$ cat config.mk
export PLATFORM = asap7
export DESIGN_NAME = gpio_responder
export DESIGN_NICKNAME = d
export VERILOG_FILES = /design/src/rtl/gpio_pkg.sv /design/src/rtl/gpio_in_sync.sv /design/src/rtl/gpio_responder.sv
export SDC_FILE = /design/constraint.sdc
export NUM_CORES = 1
export LEC_CHECK = 0
export BUFFER_PORTS_ARGS = -buffer_cell BUFx3_ASAP7_75t_R
export CAP_MARGIN = 10
export CORE_MARGIN = 1
export CORE_UTILIZATION = 28
export CORNER = WC
export DETAILED_ROUTE_END_ITERATION = 10
export SYNTH_ARGS = -nofsm -noshare
export SYNTH_HDL_FRONTEND = slang
export SYNTH_SLANG_ARGS = --single-unit
export TNS_END_PERCENT = 50
$ cat constraint.sdc
# times in ps, capacitances in fF
create_clock -name clk -period 670 [get_ports clk]
set_input_delay 33.5 -clock clk [delete_from_list [all_inputs] [get_ports clk]]
set_output_delay 33.5 -clock clk [all_outputs]
set_load 1 [all_outputs]
$ cat src/rtl/gpio_pkg.sv
// Shared constants and register decode for the GPIO bus responder.
package gpio_pkg;

   localparam logic [31:0] GPIO_BASE = 32'h0200_0000;
   localparam int          WIN_BITS  = 8;

   localparam logic [7:0] OFS_DATA_OUT = 8'h00;
   localparam logic [7:0] OFS_DIR      = 8'h04;
   localparam logic [7:0] OFS_DATA_IN  = 8'h08;
   localparam logic [7:0] OFS_IRQ_EN   = 8'h0C;
   localparam logic [7:0] OFS_IRQ_STAT = 8'h10;
   localparam logic [7:0] OFS_TOGGLE   = 8'h14;

   typedef enum logic [2:0] {
      SEL_NONE     = 3'd0,
      SEL_DATA_OUT = 3'd1,
      SEL_DIR      = 3'd2,
      SEL_DATA_IN  = 3'd3,
      SEL_IRQ_EN   = 3'd4,
      SEL_IRQ_STAT = 3'd5,
      SEL_TOGGLE   = 3'd6
   } reg_sel_e;

   // Byte lanes within a word are ignored, so only ofs[7:2] selects.
   function automatic reg_sel_e decode_sel(input logic [7:0] ofs);
      reg_sel_e sel;
      case ({ofs[7:2], 2'b00})
         OFS_DATA_OUT: sel = SEL_DATA_OUT;
         OFS_DIR:      sel = SEL_DIR;
         OFS_DATA_IN:  sel = SEL_DATA_IN;
         OFS_IRQ_EN:   sel = SEL_IRQ_EN;
         OFS_IRQ_STAT: sel = SEL_IRQ_STAT;
         OFS_TOGGLE:   sel = SEL_TOGGLE;
         default:      sel = SEL_NONE;
      endcase
      return sel;
   endfunction

endpackage

$ cat src/rtl/gpio_in_sync.sv
// Pin input path: two-flop synchronizer, edge detect and post-reset warm-up mask.
module gpio_in_sync
   import gpio_pkg::*;
#(
   parameter int GPIO_W = 8
) (
   input  logic              clk,
   input  logic              rst,
   input  logic [GPIO_W-1:0] pin_i,
   output logic [GPIO_W-1:0] sync_o,
   output logic [GPIO_W-1:0] rise_o
);

   logic [GPIO_W-1:0] meta_q;
   logic [GPIO_W-1:0] sync_q;
   logic [GPIO_W-1:0] prev_q;
   logic [1:0]        warm_q;
   logic [1:0]        warm_d;
   logic              warm_done_s;

   assign warm_done_s = (warm_q == 2'd3);

   // Warm-up counter saturates at 3 so pins already high at reset release are not seen as edges.
   always_comb begin
      warm_d = warm_q;
      if (!warm_done_s) begin
         warm_d = warm_q + 2'd1;
      end else begin
         warm_d = warm_q;
      end
   end

   // Synchronizer, delayed copy and warm-up state.
   always_ff @(posedge clk or posedge rst) begin
      if (rst) begin
         meta_q <= {GPIO_W{1'b0}};
         sync_q <= {GPIO_W{1'b0}};
         prev_q <= {GPIO_W{1'b0}};
         warm_q <= 2'd0;
      end else begin
         meta_q <= pin_i;
         sync_q <= meta_q;
         prev_q <= sync_q;
         warm_q <= warm_d;
      end
   end

   assign sync_o = sync_q;
   assign rise_o = sync_q & ~prev_q & {GPIO_W{warm_done_s}};

endmodule

$ cat src/rtl/gpio_responder.sv
// GPIO peripheral on the CPU address/data bus: output/direction registers,
// synchronized input readback and sticky rising-edge interrupt status.
module gpio_responder
   import gpio_pkg::*;
#(
   parameter logic [31:0] BASE_ADDR = GPIO_BASE,
   parameter int          GPIO_W    = 8
) (
   input  logic              clk,
   input  logic              rst,
   input  logic [31:0]       addr,
   input  logic [31:0]       wdata,
   input  logic              we,
   output logic [31:0]       rdata,
   input  logic [GPIO_W-1:0] gpio_in,
   output logic [GPIO_W-1:0] gpio_out,
   output logic [GPIO_W-1:0] gpio_oe,
   output logic              irq
);

   logic [GPIO_W-1:0] out_q,  out_d;
   logic [GPIO_W-1:0] dir_q,  dir_d;
   logic [GPIO_W-1:0] en_q,   en_d;
   logic [GPIO_W-1:0] stat_q, stat_d;
   logic [31:0]       rdata_q, rdata_d;
   logic              irq_q,  irq_d;

   logic [GPIO_W-1:0] sync_s;
   logic [GPIO_W-1:0] rise_s;
   logic [GPIO_W-1:0] wval_s;
   logic [GPIO_W-1:0] clr_s;
   logic [GPIO_W-1:0] rd_val_s;
   logic              hit_s;
   logic              wr_s;
   reg_sel_e          sel_s;
   logic              unused_s;

   gpio_in_sync #(
      .GPIO_W (GPIO_W)
   ) u_in_sync (
      .clk    (clk),
      .rst    (rst),
      .pin_i  (gpio_in),
      .sync_o (sync_s),
      .rise_o (rise_s)
   );

   assign hit_s    = (addr[31:WIN_BITS] == BASE_ADDR[31:WIN_BITS]);
   assign sel_s    = decode_sel(addr[WIN_BITS-1:0]);
   assign wr_s     = we & hit_s;
   assign wval_s   = wdata[GPIO_W-1:0];
   assign unused_s = ^{addr[1:0], wdata};

   // Register write decode; a W1C clear on the same bit as a new rise loses to the rise.
   always_comb begin
      out_d = out_q;
      dir_d = dir_q;
      en_d  = en_q;
      clr_s = {GPIO_W{1'b0}};
      if (wr_s) begin
         case (sel_s)
            SEL_DATA_OUT: out_d = wval_s;
            SEL_DIR:      dir_d = wval_s;
            SEL_IRQ_EN:   en_d  = wval_s;
            SEL_IRQ_STAT: clr_s = wval_s;
            SEL_TOGGLE:   out_d = out_q ^ wval_s;
            default:      out_d = out_q;
         endcase
      end else begin
         out_d = out_q;
      end
      stat_d = (stat_q & ~clr_s) | rise_s;
      irq_d  = |(stat_q & en_q);
   end

   // Read mux reflects pre-write register state; misses and write-only offsets read 0.
   always_comb begin
      rd_val_s = {GPIO_W{1'b0}};
      if (hit_s) begin
         case (sel_s)
            SEL_DATA_OUT: rd_val_s = out_q;
            SEL_DIR:      rd_val_s = dir_q;
            SEL_DATA_IN:  rd_val_s = sync_s;
            SEL_IRQ_EN:   rd_val_s = en_q;
            SEL_IRQ_STAT: rd_val_s = stat_q;
            default:      rd_val_s = {GPIO_W{1'b0}};
         endcase
      end else begin
         rd_val_s = {GPIO_W{1'b0}};
      end
      rdata_d               = 32'h0000_0000;
      rdata_d[GPIO_W-1:0]   = rd_val_s;
   end

   // Architectural registers and registered bus outputs.
   always_ff @(posedge clk or posedge rst) begin
      if (rst) begin
         out_q   <= {GPIO_W{1'b0}};
         dir_q   <= {GPIO_W{1'b0}};
         en_q    <= {GPIO_W{1'b0}};
         stat_q  <= {GPIO_W{1'b0}};
         rdata_q <= 32'h0000_0000;
         irq_q   <= 1'b0;
      end else begin
         out_q   <= out_d;
         dir_q   <= dir_d;
         en_q    <= en_d;
         stat_q  <= stat_d;
         rdata_q <= rdata_d;
         irq_q   <= irq_d;
      end
   end

   assign rdata    = rdata_q;
   assign gpio_out = out_q;
   assign gpio_oe  = dir_q;
   assign irq      = irq_q;

endmodule

==> flow_summary.json, run 1 <==
{
  "ctsResizeCount": 0,
  "reg2reg_depth": 5,
  "clk_pin_slew_worst_paths_ps": 33,
  "ios": 124,
  "timing.hold.ws_ps": 7.455,
  "avgViaCountPerCell": 5.943,
  "placementRows": 48,
  "async_flop_share": 1.000,
  "hpwl_um": 860.9,
  "status": "finished clean",
  "synth_area_um2": 48.52,
  "route.final.wire_length_um": 1122,
  "fin_area_um2": 63.41,
  "drc": 0,
  "cts_root_buffer": "BUFx4",
  "critPathMaxFanout": 23,
  "gp_congestion": 0.5329,
  "cts_hold_buffers": 39,
  "fin_cells": 611,
  "num_vias": 3631,
  "finalSetupViolCount": 0,
  "rsz0062_at_grt": "false",
  "mostFrequentLayoutCells": "BUFx3, DFFASRHQNx1, TIEHIx1",
  "crit_path_end_kind": "register",
  "clk_latency_ps": 90,
  "start_util": 0.2853,
  "n_fill_cell": 852,
  "syn_avg_cell_area_um2": 0.1444,
  "critical_path_class": "primary input to register",
  "arrival_ps": 479,
  "syn_inst": 336,
  "p_leak_nw": 645.5,
  "synth_seq_cells": 67,
  "vdd_drop_max_mv": 0.6859,
  "grt_pass1_wl_um": 1778,
  "drv_cap": 0,
  "critPathBufInv": 2,
  "num-nets-final": 587,
  "antenna_cells": 0,
  "finalMaxSlewViolations": 0,
  "power_uw": 153.8,
  "die_x_um": 15.16,
  "relSlewSlack": 0.1306,
  "layout_commonest_cell": "BUFx3",
  "setup_tns_ps": 0,
  "wl_m4_um": 111,
  "min_path_type": "primary input to asynchronous set/reset pin",
  "hold_viol": 0,
  "area_growth_pct": 30.68,
  "clock_skew_ps": 7.283,
  "wl_per_cell_um": 1.836,
  "drive_gt1_frac": 0.3476,
  "path_cells": "BUFx3 > OR4x1 > OR5x1 > NOR3x1 > BUFx2 > AND3x1 > AOI21x1",
  "dp.cells": 556,
  "port_buffers": 73,
  "power_density_nw_per_um2": 2425,
  "grt_pass1_vias": 3467,
  "postPlaceCellArea_um2": 58.79,
  "grt_usage": 0.06137,
  "core_um2": 170.1,
  "top_layer": "M5",
  "yosys_warnings": 1,
  "m2_length_um": 466,
  "cts_sinks": 67,
  "yosysTopAreaCellShare": 0.5234,
  "ys_seq_area_frac": 0.5234,
  "ant_nets": 0,
  "cts_tree": "done",
  "r2r-end": "rdata[6]",
  "rrSetupSlack_ps": 359,
  "max_freq_ghz": 2.512,
  "grt_start_max_net_pins": 43,
  "first_pass_iters": 4,
  "synth.area.top_cells": "DFFASRHQNx1, BUFx2, INVx1, OR3x1, OA21x2",
  "slowest_delay_ps": 133,
  "die_area_um2": 229.9,
  "cts_setup_buffers": 0,
  "m3_wirelength_um": 506,
  "cpMaxStageDelayCell": "NOR3x1",
  "grt_overflow_total": 0,
  "cp_data_required_time_ps": 751,
  "worst_pin_slew_ps": 278.2,
  "drt-initial-drc-count": 111,
  "timing.rr.start": "u_in_sync.sync_o[6]",
  "crit_path_start_kind": "primary input",
  "crit_family": "simple AND/OR/NAND/NOR gates",
  "die_h_um": 15.16,
  "finalCriticalPeriod_ps": 398.2,
  "netlist-cell-type-count": 26,
  "clockBufferDepth": 2,
  "min_period_over_period": 0.5943,
  "htreeDepth": 3,
  "yosysTopAreaCell": "DFFASRHQNx1",
  "synth-main-ff-cell": "DFFASRHQNx1",
  "cts-buffers-inserted": 9
}
flip-flops by register name, summed over array words and instances, names as in the netlist:
signal,cells
en_q,8
gpio_oe,8
gpio_out,8
rdata,8
stat_q,8
u_in_sync.meta_q,8
u_in_sync.prev_q,8
u_in_sync.sync_o,8
u_in_sync.warm_q,2
irq,1
power breakdown:
group | internal (mW) | switching (mW) | leakage [nW]
clock | 0.0333 | 0.0308 | 28.1
combinational | 0.00938 | 0.0109 | 456
sequential | 0.0681 | 0.000643 | 162
total | 0.111 | 0.0424 | 645
worst max path at each step:
stage | startpoint | to | slack [ps] | cells past startpoint
floorplan | addr[22] | gpio_oe[0] | 252 | 6
global placement | addr[22] | gpio_oe[4] | 180 | 6
detailed placement | addr[22] | gpio_oe[5] | 178 | 6
CTS | addr[22] | gpio_oe[5] | 276 | 6
global route | addr[22] | en_q[7] | 263 | 7
finish | addr[22] | en_q[7] | 272 | 7
synthesized netlist by cell type (3+ instances only):
| library cell | count |
|---|---|
| OA222x2 | 5 |
| OA21x2 | 16 |
| AO32x1 | 8 |
| NOR2x1 | 9 |
| AND3x1 | 15 |
| OR2x2 | 4 |
| OAI22x1 | 8 |
| NAND2x1 | 9 |
| AND2x2 | 9 |
| OR3x1 | 20 |
| OR4x1 | 9 |
| BUFx2 | 40 |
| AOI21x1 | 8 |
| NOR3x1 | 3 |
| AO21x1 | 18 |
| OA211x2 | 3 |
| OA22x2 | 10 |
| DFFASRHQNx1 | 67 |
| INVx1 | 64 |
worst reg2reg max path, stage delays in order, from the launching register on:
cell and delay [ps]:
DFFASRHQNx1 102, AND2x2 42, AO21x1 32, OA22x2 42, OA222x2 50, NOR2x1 16
area by class of cell:
class | count | area (um^2) | share of cell area
flip-flops and latches | 67 | 25.40 | 0.4006
multi-input cells | 162 | 17.18 | 0.2709
repair buffers | 117 | 9.594 | 0.1513
tie cells | 91 | 3.980 | 0.06277
inverters | 64 | 2.829 | 0.04461
well taps | 96 | 2.799 | 0.04415
clock buffers | 13 | 1.545 | 0.02437
clock inverters | 1 | 0.08748 | 0.001380
through the flow:
stage	util	setup WS [ps]
2_1_floorplan	-	252.5
3_3_place_gp	0.3457	179.7
3_5_place_dp	0.3457	178.4
4_1_cts	0.3720	276.2
5_1_grt	0.3729	263.2
6_report	0.3729	271.8
metal layers:
layer,GRT usage,vias up
M3,0.1132,224
M7,0,-
M6,0,0
M1,-,1365
M4,0.02553,45
M2,0.1423,1997
M5,0.02136,0
kinds of logic (layout without fill, tap and decap cells):
logic type             count (synthesis)  in the layout  synth area share
AND/OR/NAND/NOR                       82             82            0.1569
buffers and inverters                105            195            0.1208
AO/OA/AOI/OAI                         80             80            0.1971
other                                  2             91          0.001803
flip-flops                            67             67            0.5234
Power figures use the tool's default switching activity.
==> inputs of run 2 (changes only) <==
clock period = 360 ps   (was 670 ps; I/O delays follow)
==> run 2 against run 1 <==
  * Cell count rose by 5.2%
  * Utilization rose by 1.5 points
  * Combinational power rose by 100%
  * Clock-buffer cell count fell by 2
  * First-iteration DRC count rose by 24%
  * Sequential share of layout area fell by 1.5 points
  * Cell area rose by 4.0%
  * Critical endpoint is now rdata[6]
  * Largest power group unchanged
==> flow_summary.json, run 2 (synthesized netlist as in run 1, its figures left out) <==
{
  "status": "finished clean",
  "postPlaceCellArea_um2": 60.13,
  "critical_path_class": "register to register",
  "drt-initial-drc-count": 138,
  "clk_pin_slew_worst_paths_ps": 34,
  "rsz0062_at_grt": "false",
  "cts_hold_buffers": 54,
  "port_buffers": 73,
  "power_density_nw_per_um2": 4420,
  "num_vias": 3795,
  "placementRows": 48,
  "timing.rr.start": "u_in_sync.sync_o[6]",
  "cpMaxStageDelayCell": "DFFASRHQNx1",
  "ios": 124,
  "finalCriticalPeriod_ps": 312.7,
  "gp_congestion": 0.5674,
  "setup_tns_ps": 0,
  "die_area_um2": 229.9,
  "r2r-end": "rdata[6]",
  "finalMaxSlewViolations": 0,
  "avgViaCountPerCell": 5.902,
  "reg2reg_depth": 5,
  "p_leak_nw": 692.1,
  "setup.worst_path.end": "rdata[6]",
  "worstSetupStartpoint": "u_in_sync.sync_o[6]",
  "power_uw": 291.4,
  "ctsResizeCount": 0,
  "hold_viol": 0,
  "clock_skew_ps": 6.448,
  "start_util": 0.2853,
  "cts_setup_buffers": 0,
  "slowest_delay_ps": 104,
  "crit_path_start_kind": "register",
  "clk_latency_ps": 93,
  "max_freq_ghz": 3.198,
  "grt_start_max_net_pins": 31,
  "cts-buffers-inserted": 9,
  "wl_per_cell_um": 1.821,
  "crit_path_end_kind": "register",
  "path_cells": "AND2x2 > AO21x1 > OA22x2 > OA222x2 > NOR2x1",
  "drive_gt1_frac": 0.3857,
  "multiInputGateArea_um2": 17.18,
  "vdd_drop_max_mv": 1.280,
  "die_x_um": 15.16,
  "dp.cells": 571,
  "htreeDepth": 3,
  "cts_root_buffer": "BUFx4",
  "num-nets-final": 617,
  "fin_cells": 643,
  "grt_overflow_total": 0,
  "mostFrequentLayoutCells": "BUFx3, BUFx2, DFFASRHQNx1, TIEHIx1, INVx1",
  "cts_sinks": 67,
  "final_util": 0.3877,
  "rrSetupSlack_ps": 47,
  "relSlewSlack": 0.6243,
  "fin_area_um2": 65.93,
  "first_pass_iters": 4,
  "drv_cap": 0,
  "arrival_ps": 378,
  "grt_usage": 0.06357,
  "die_h_um": 15.16,
  "critPathMaxFanout": 2,
  "core_um2": 170.1,
  "n_fill_cell": 822,
  "antenna_cells": 0,
  "finalSetupViolCount": 0,
  "min_period_over_period": 0.8686,
  "min_path_type": "primary input to register",
  "regArea_um2": 25.40,
  "worst_pin_slew_ps": 120.2,
  "cts_tree": "done",
  "route.final.wire_length_um": 1171,
  "layout_commonest_cell": "BUFx3",
  "grt_pass1_vias": 3714,
  "area_growth_pct": 35.88,
  "ant_nets": 0,
  "clockBufferDepth": 2,
  "grt_pass1_wl_um": 1824,
  "cp_data_required_time_ps": 425,
  "hpwl_um": 894.9,
  "drc": 0
}
==> run 2: changes by cell type in the layout (fill, tap and decap cells not counted) <==
cell and delta:
BUFx8 -1, INVx6 +1, BUFx3 +2, BUFx6f +3, BUFx2 +24, INVx3 +3
==> run 2: metal layers <==
layer	routed length (um)	global-route usage	vias up
M1	-	-	1427
M2	418	0.1322	2049
M3	562	0.1258	258
M4	122	0.02346	61
M5	67	0.03070	0
M6	0	0	0
M7	0	0	-
==> run 2: how the worst min path moves through the flow <==
stage	from	endpoint	cells past startpoint
floorplan	gpio_in[0]	u_in_sync.meta_q[0]	0
global placement	gpio_in[2]	u_in_sync.meta_q[2]	1
detailed placement	gpio_in[3]	u_in_sync.meta_q[3]	1
CTS	wdata[3]	gpio_out[3]	4
global route	wdata[6]	gpio_out[6]	4
finish	wdata[2]	gpio_out[2]	4
==> run 2: worst max-delay path: cells and delay by family (launching register included) <==
| family | cells | cell delay, ps |
|---|---|---|
| flip-flops | 1 | 104 |
| AND/OR/NAND/NOR | 2 | 58 |
| AO/OA/AOI/OAI | 3 | 122 |
==> run 2: stage by stage <==
stage          hold slack (ps)  worst slack [ps]
2_1_floorplan          -0.8567            -25.93
3_3_place_gp             22.62            -37.47
3_5_place_dp             22.73            -45.94
4_1_cts                  1.617             43.41
5_1_grt                 0.4458             38.88
6_report                 5.561             47.29
==> run 2: layout make-up <==
cell class / instances / share of cell area
Clock buffer: 11 / 0.01968
Sequential cell: 67 / 0.3852
Tie cell: 91 / 0.06037
Inverter: 64 / 0.04290
Tap cell: 96 / 0.04246
Timing Repair Buffer: 147 / 0.1824
Clock inverter: 5 / 0.006413
Multi-Input combinational cell: 162 / 0.2605
==> run 2: power breakdown <==
part	internal [mW]	total, mW	switching [mW]
combinational	0.0200	0.0417	0.0211
clock	0.0570	0.122	0.0647
sequential	0.127	0.128	0.00127
total	0.204	0.291	0.0871
==> inputs of run 3 (changes only) <==
CTS_BUF_LIST = BUFx4_ASAP7_75t_R   (was unset)
==> run 3 against run 2 <==
  * First-iteration DRC count decreased by 5.8%
  * Clock power decreased by 12%
  * Register-to-register slack about the same
  * Non-clock buffer count unchanged
  * Utilization decreased by 0.15 points
  * Critical endpoint unchanged
==> flow_summary.json, run 3 (synthesized netlist as in run 1, its figures left out) <==
{
  "cts_sinks": 67,
  "grt_usage": 0.06363,
  "finalCriticalPeriod_ps": 313.5,
  "drt-initial-drc-count": 130,
  "finalMaxSlewViolations": 0,
  "die_h_um": 15.16,
  "rsz0062_at_grt": "false",
  "worst_pin_slew_ps": 120.5,
  "fin_area_um2": 65.67,
  "hpwl_um": 894.9,
  "route.final.wire_length_um": 1167,
  "power_density_nw_per_um2": 4206,
  "crit_path_start_kind": "register",
  "r2r-end": "rdata[6]",
  "hold_depth": 4,
  "postPlaceCellArea_um2": 60.13,
  "power_uw": 276.2,
  "clock_skew_ps": 7.153,
  "htreeDepth": 3,
  "avgViaCountPerCell": 5.868,
  "drv_cap": 0,
  "cp_data_required_time_ps": 425,
  "vdd_drop_max_mv": 1.276,
  "ant_nets": 0,
  "grt_pass1_vias": 3713,
  "timing.hold.ws_ps": 6.603,
  "wl_per_cell_um": 1.815,
  "layout_commonest_cell": "BUFx3",
  "wl_m4_um": 123,
  "grt_pass1_wl_um": 1825,
  "critical_path_class": "register to register",
  "reg2reg_depth": 5,
  "antenna_cells": 0,
  "m3_wirelength_um": 558,
  "ctsResizeCount": 0,
  "holdCritStartpoint": "wdata[4]",
  "num-nets-final": 617,
  "arrival_ps": 378,
  "status": "finished clean",
  "grt_start_max_net_pins": 31,
  "clk_latency_ps": 94,
  "setup_tns_ps": 0,
  "crit_path_end_kind": "register",
  "finalSetupViolCount": 0,
  "drive_gt1_frac": 0.3857,
  "hold_viol": 0,
  "multiInputGateArea_um2": 17.18,
  "gp_congestion": 0.5674,
  "p_leak_nw": 686.0,
  "die_x_um": 15.16,
  "grt_overflow_total": 0,
  "rrSetupSlack_ps": 47,
  "n_fill_cell": 824,
  "clk_pin_slew_worst_paths_ps": 34,
  "whs_endpoint": "gpio_out[4]",
  "area_growth_pct": 35.34,
  "finalWorstSetupSlack_ps": 46.51,
  "clockBufferDepth": 2,
  "max_freq_ghz": 3.190,
  "num_vias": 3773,
  "relSlewSlack": 0.6235,
  "die_area_um2": 229.9,
  "dp_slack_ps": -45.94,
  "min_period_over_period": 0.8708,
  "cts-buffers-inserted": 9,
  "mostFrequentLayoutCells": "BUFx3, BUFx2, DFFASRHQNx1, TIEHIx1, INVx1",
  "port_buffers": 73,
  "min_path_type": "primary input to register",
  "ios": 124,
  "regArea_um2": 25.40,
  "cts_root_buffer": "BUFx4",
  "placementRows": 48,
  "start_util": 0.2853,
  "cts_tree": "done",
  "m2_length_um": 417,
  "first_pass_iters": 4,
  "drc": 0,
  "core_um2": 170.1,
  "critPathMaxFanout": 2,
  "timing.rr.start": "u_in_sync.sync_o[6]"
}
[run 3: changes by cell type in the layout (fill, tap and decap cells not counted), sizes merged]
cell	change
BUF	-2
INV	+2
[run 3: layout make-up]
cell class | instances | share of cell area
Sequential cell | 67 | 0.3868
Multi-Input combinational cell | 162 | 0.2615
Timing Repair Buffer | 147 | 0.1832
Tie cell | 91 | 0.06061
Inverter | 64 | 0.04307
Tap cell | 96 | 0.04263
Clock buffer | 9 | 0.01399
Clock inverter | 7 | 0.008215
[run 3: repair_timing]
item | 4_1_cts | 5_1_grt
hold buffers | 54 | 2
endpoints found under the hold margin | 61 | 2
setup buffers | 0 | 0
[run 3: report_power, final]
part           internal, mW  switching (mW)  total [mW]
clock                0.0418          0.0648       0.107
sequential            0.127         0.00127       0.128
combinational        0.0200          0.0211      0.0416
[run 3: worst max-delay path by stage]
stage,start,endpoint,cells after the start
after floorplan,addr[22],stat_q[1],7
after CTS,u_in_sync.sync_o[6],rdata[6],5
after global routing,u_in_sync.sync_o[6],rdata[6],5
after detailed placement,addr[22],gpio_out[0],7
final,u_in_sync.sync_o[6],rdata[6],5
after global placement,addr[22],gpio_out[0],7
[run 3: through the flow]
stage          std cells  utilization
6_report             643       0.3861
5_1_grt              643       0.3861
4_1_cts              641       0.3853
3_5_place_dp         571       0.3536
3_3_place_gp         571       0.3536
2_1_floorplan        425            -
[run 3: per-layer routing]
layer / vias to the layer above / GRT usage / part of all wire
M3: 237 / 0.1255 / 0.48
M5: 0 / 0.03070 / 0.057
M2: 2052 / 0.1328 / 0.36
M1: 1427 / - / -
M6: 0 / 0 / 0
M7: - / 0 / 0
M4: 57 / 0.02346 / 0.11
[run 3: worst max-delay path, cell delays in order (launching register included)]
cell	delay, ps
DFFASRHQNx1	105
AND2x2	43
AO21x1	32
OA22x2	42
OA222x2	49
NOR2x1	16
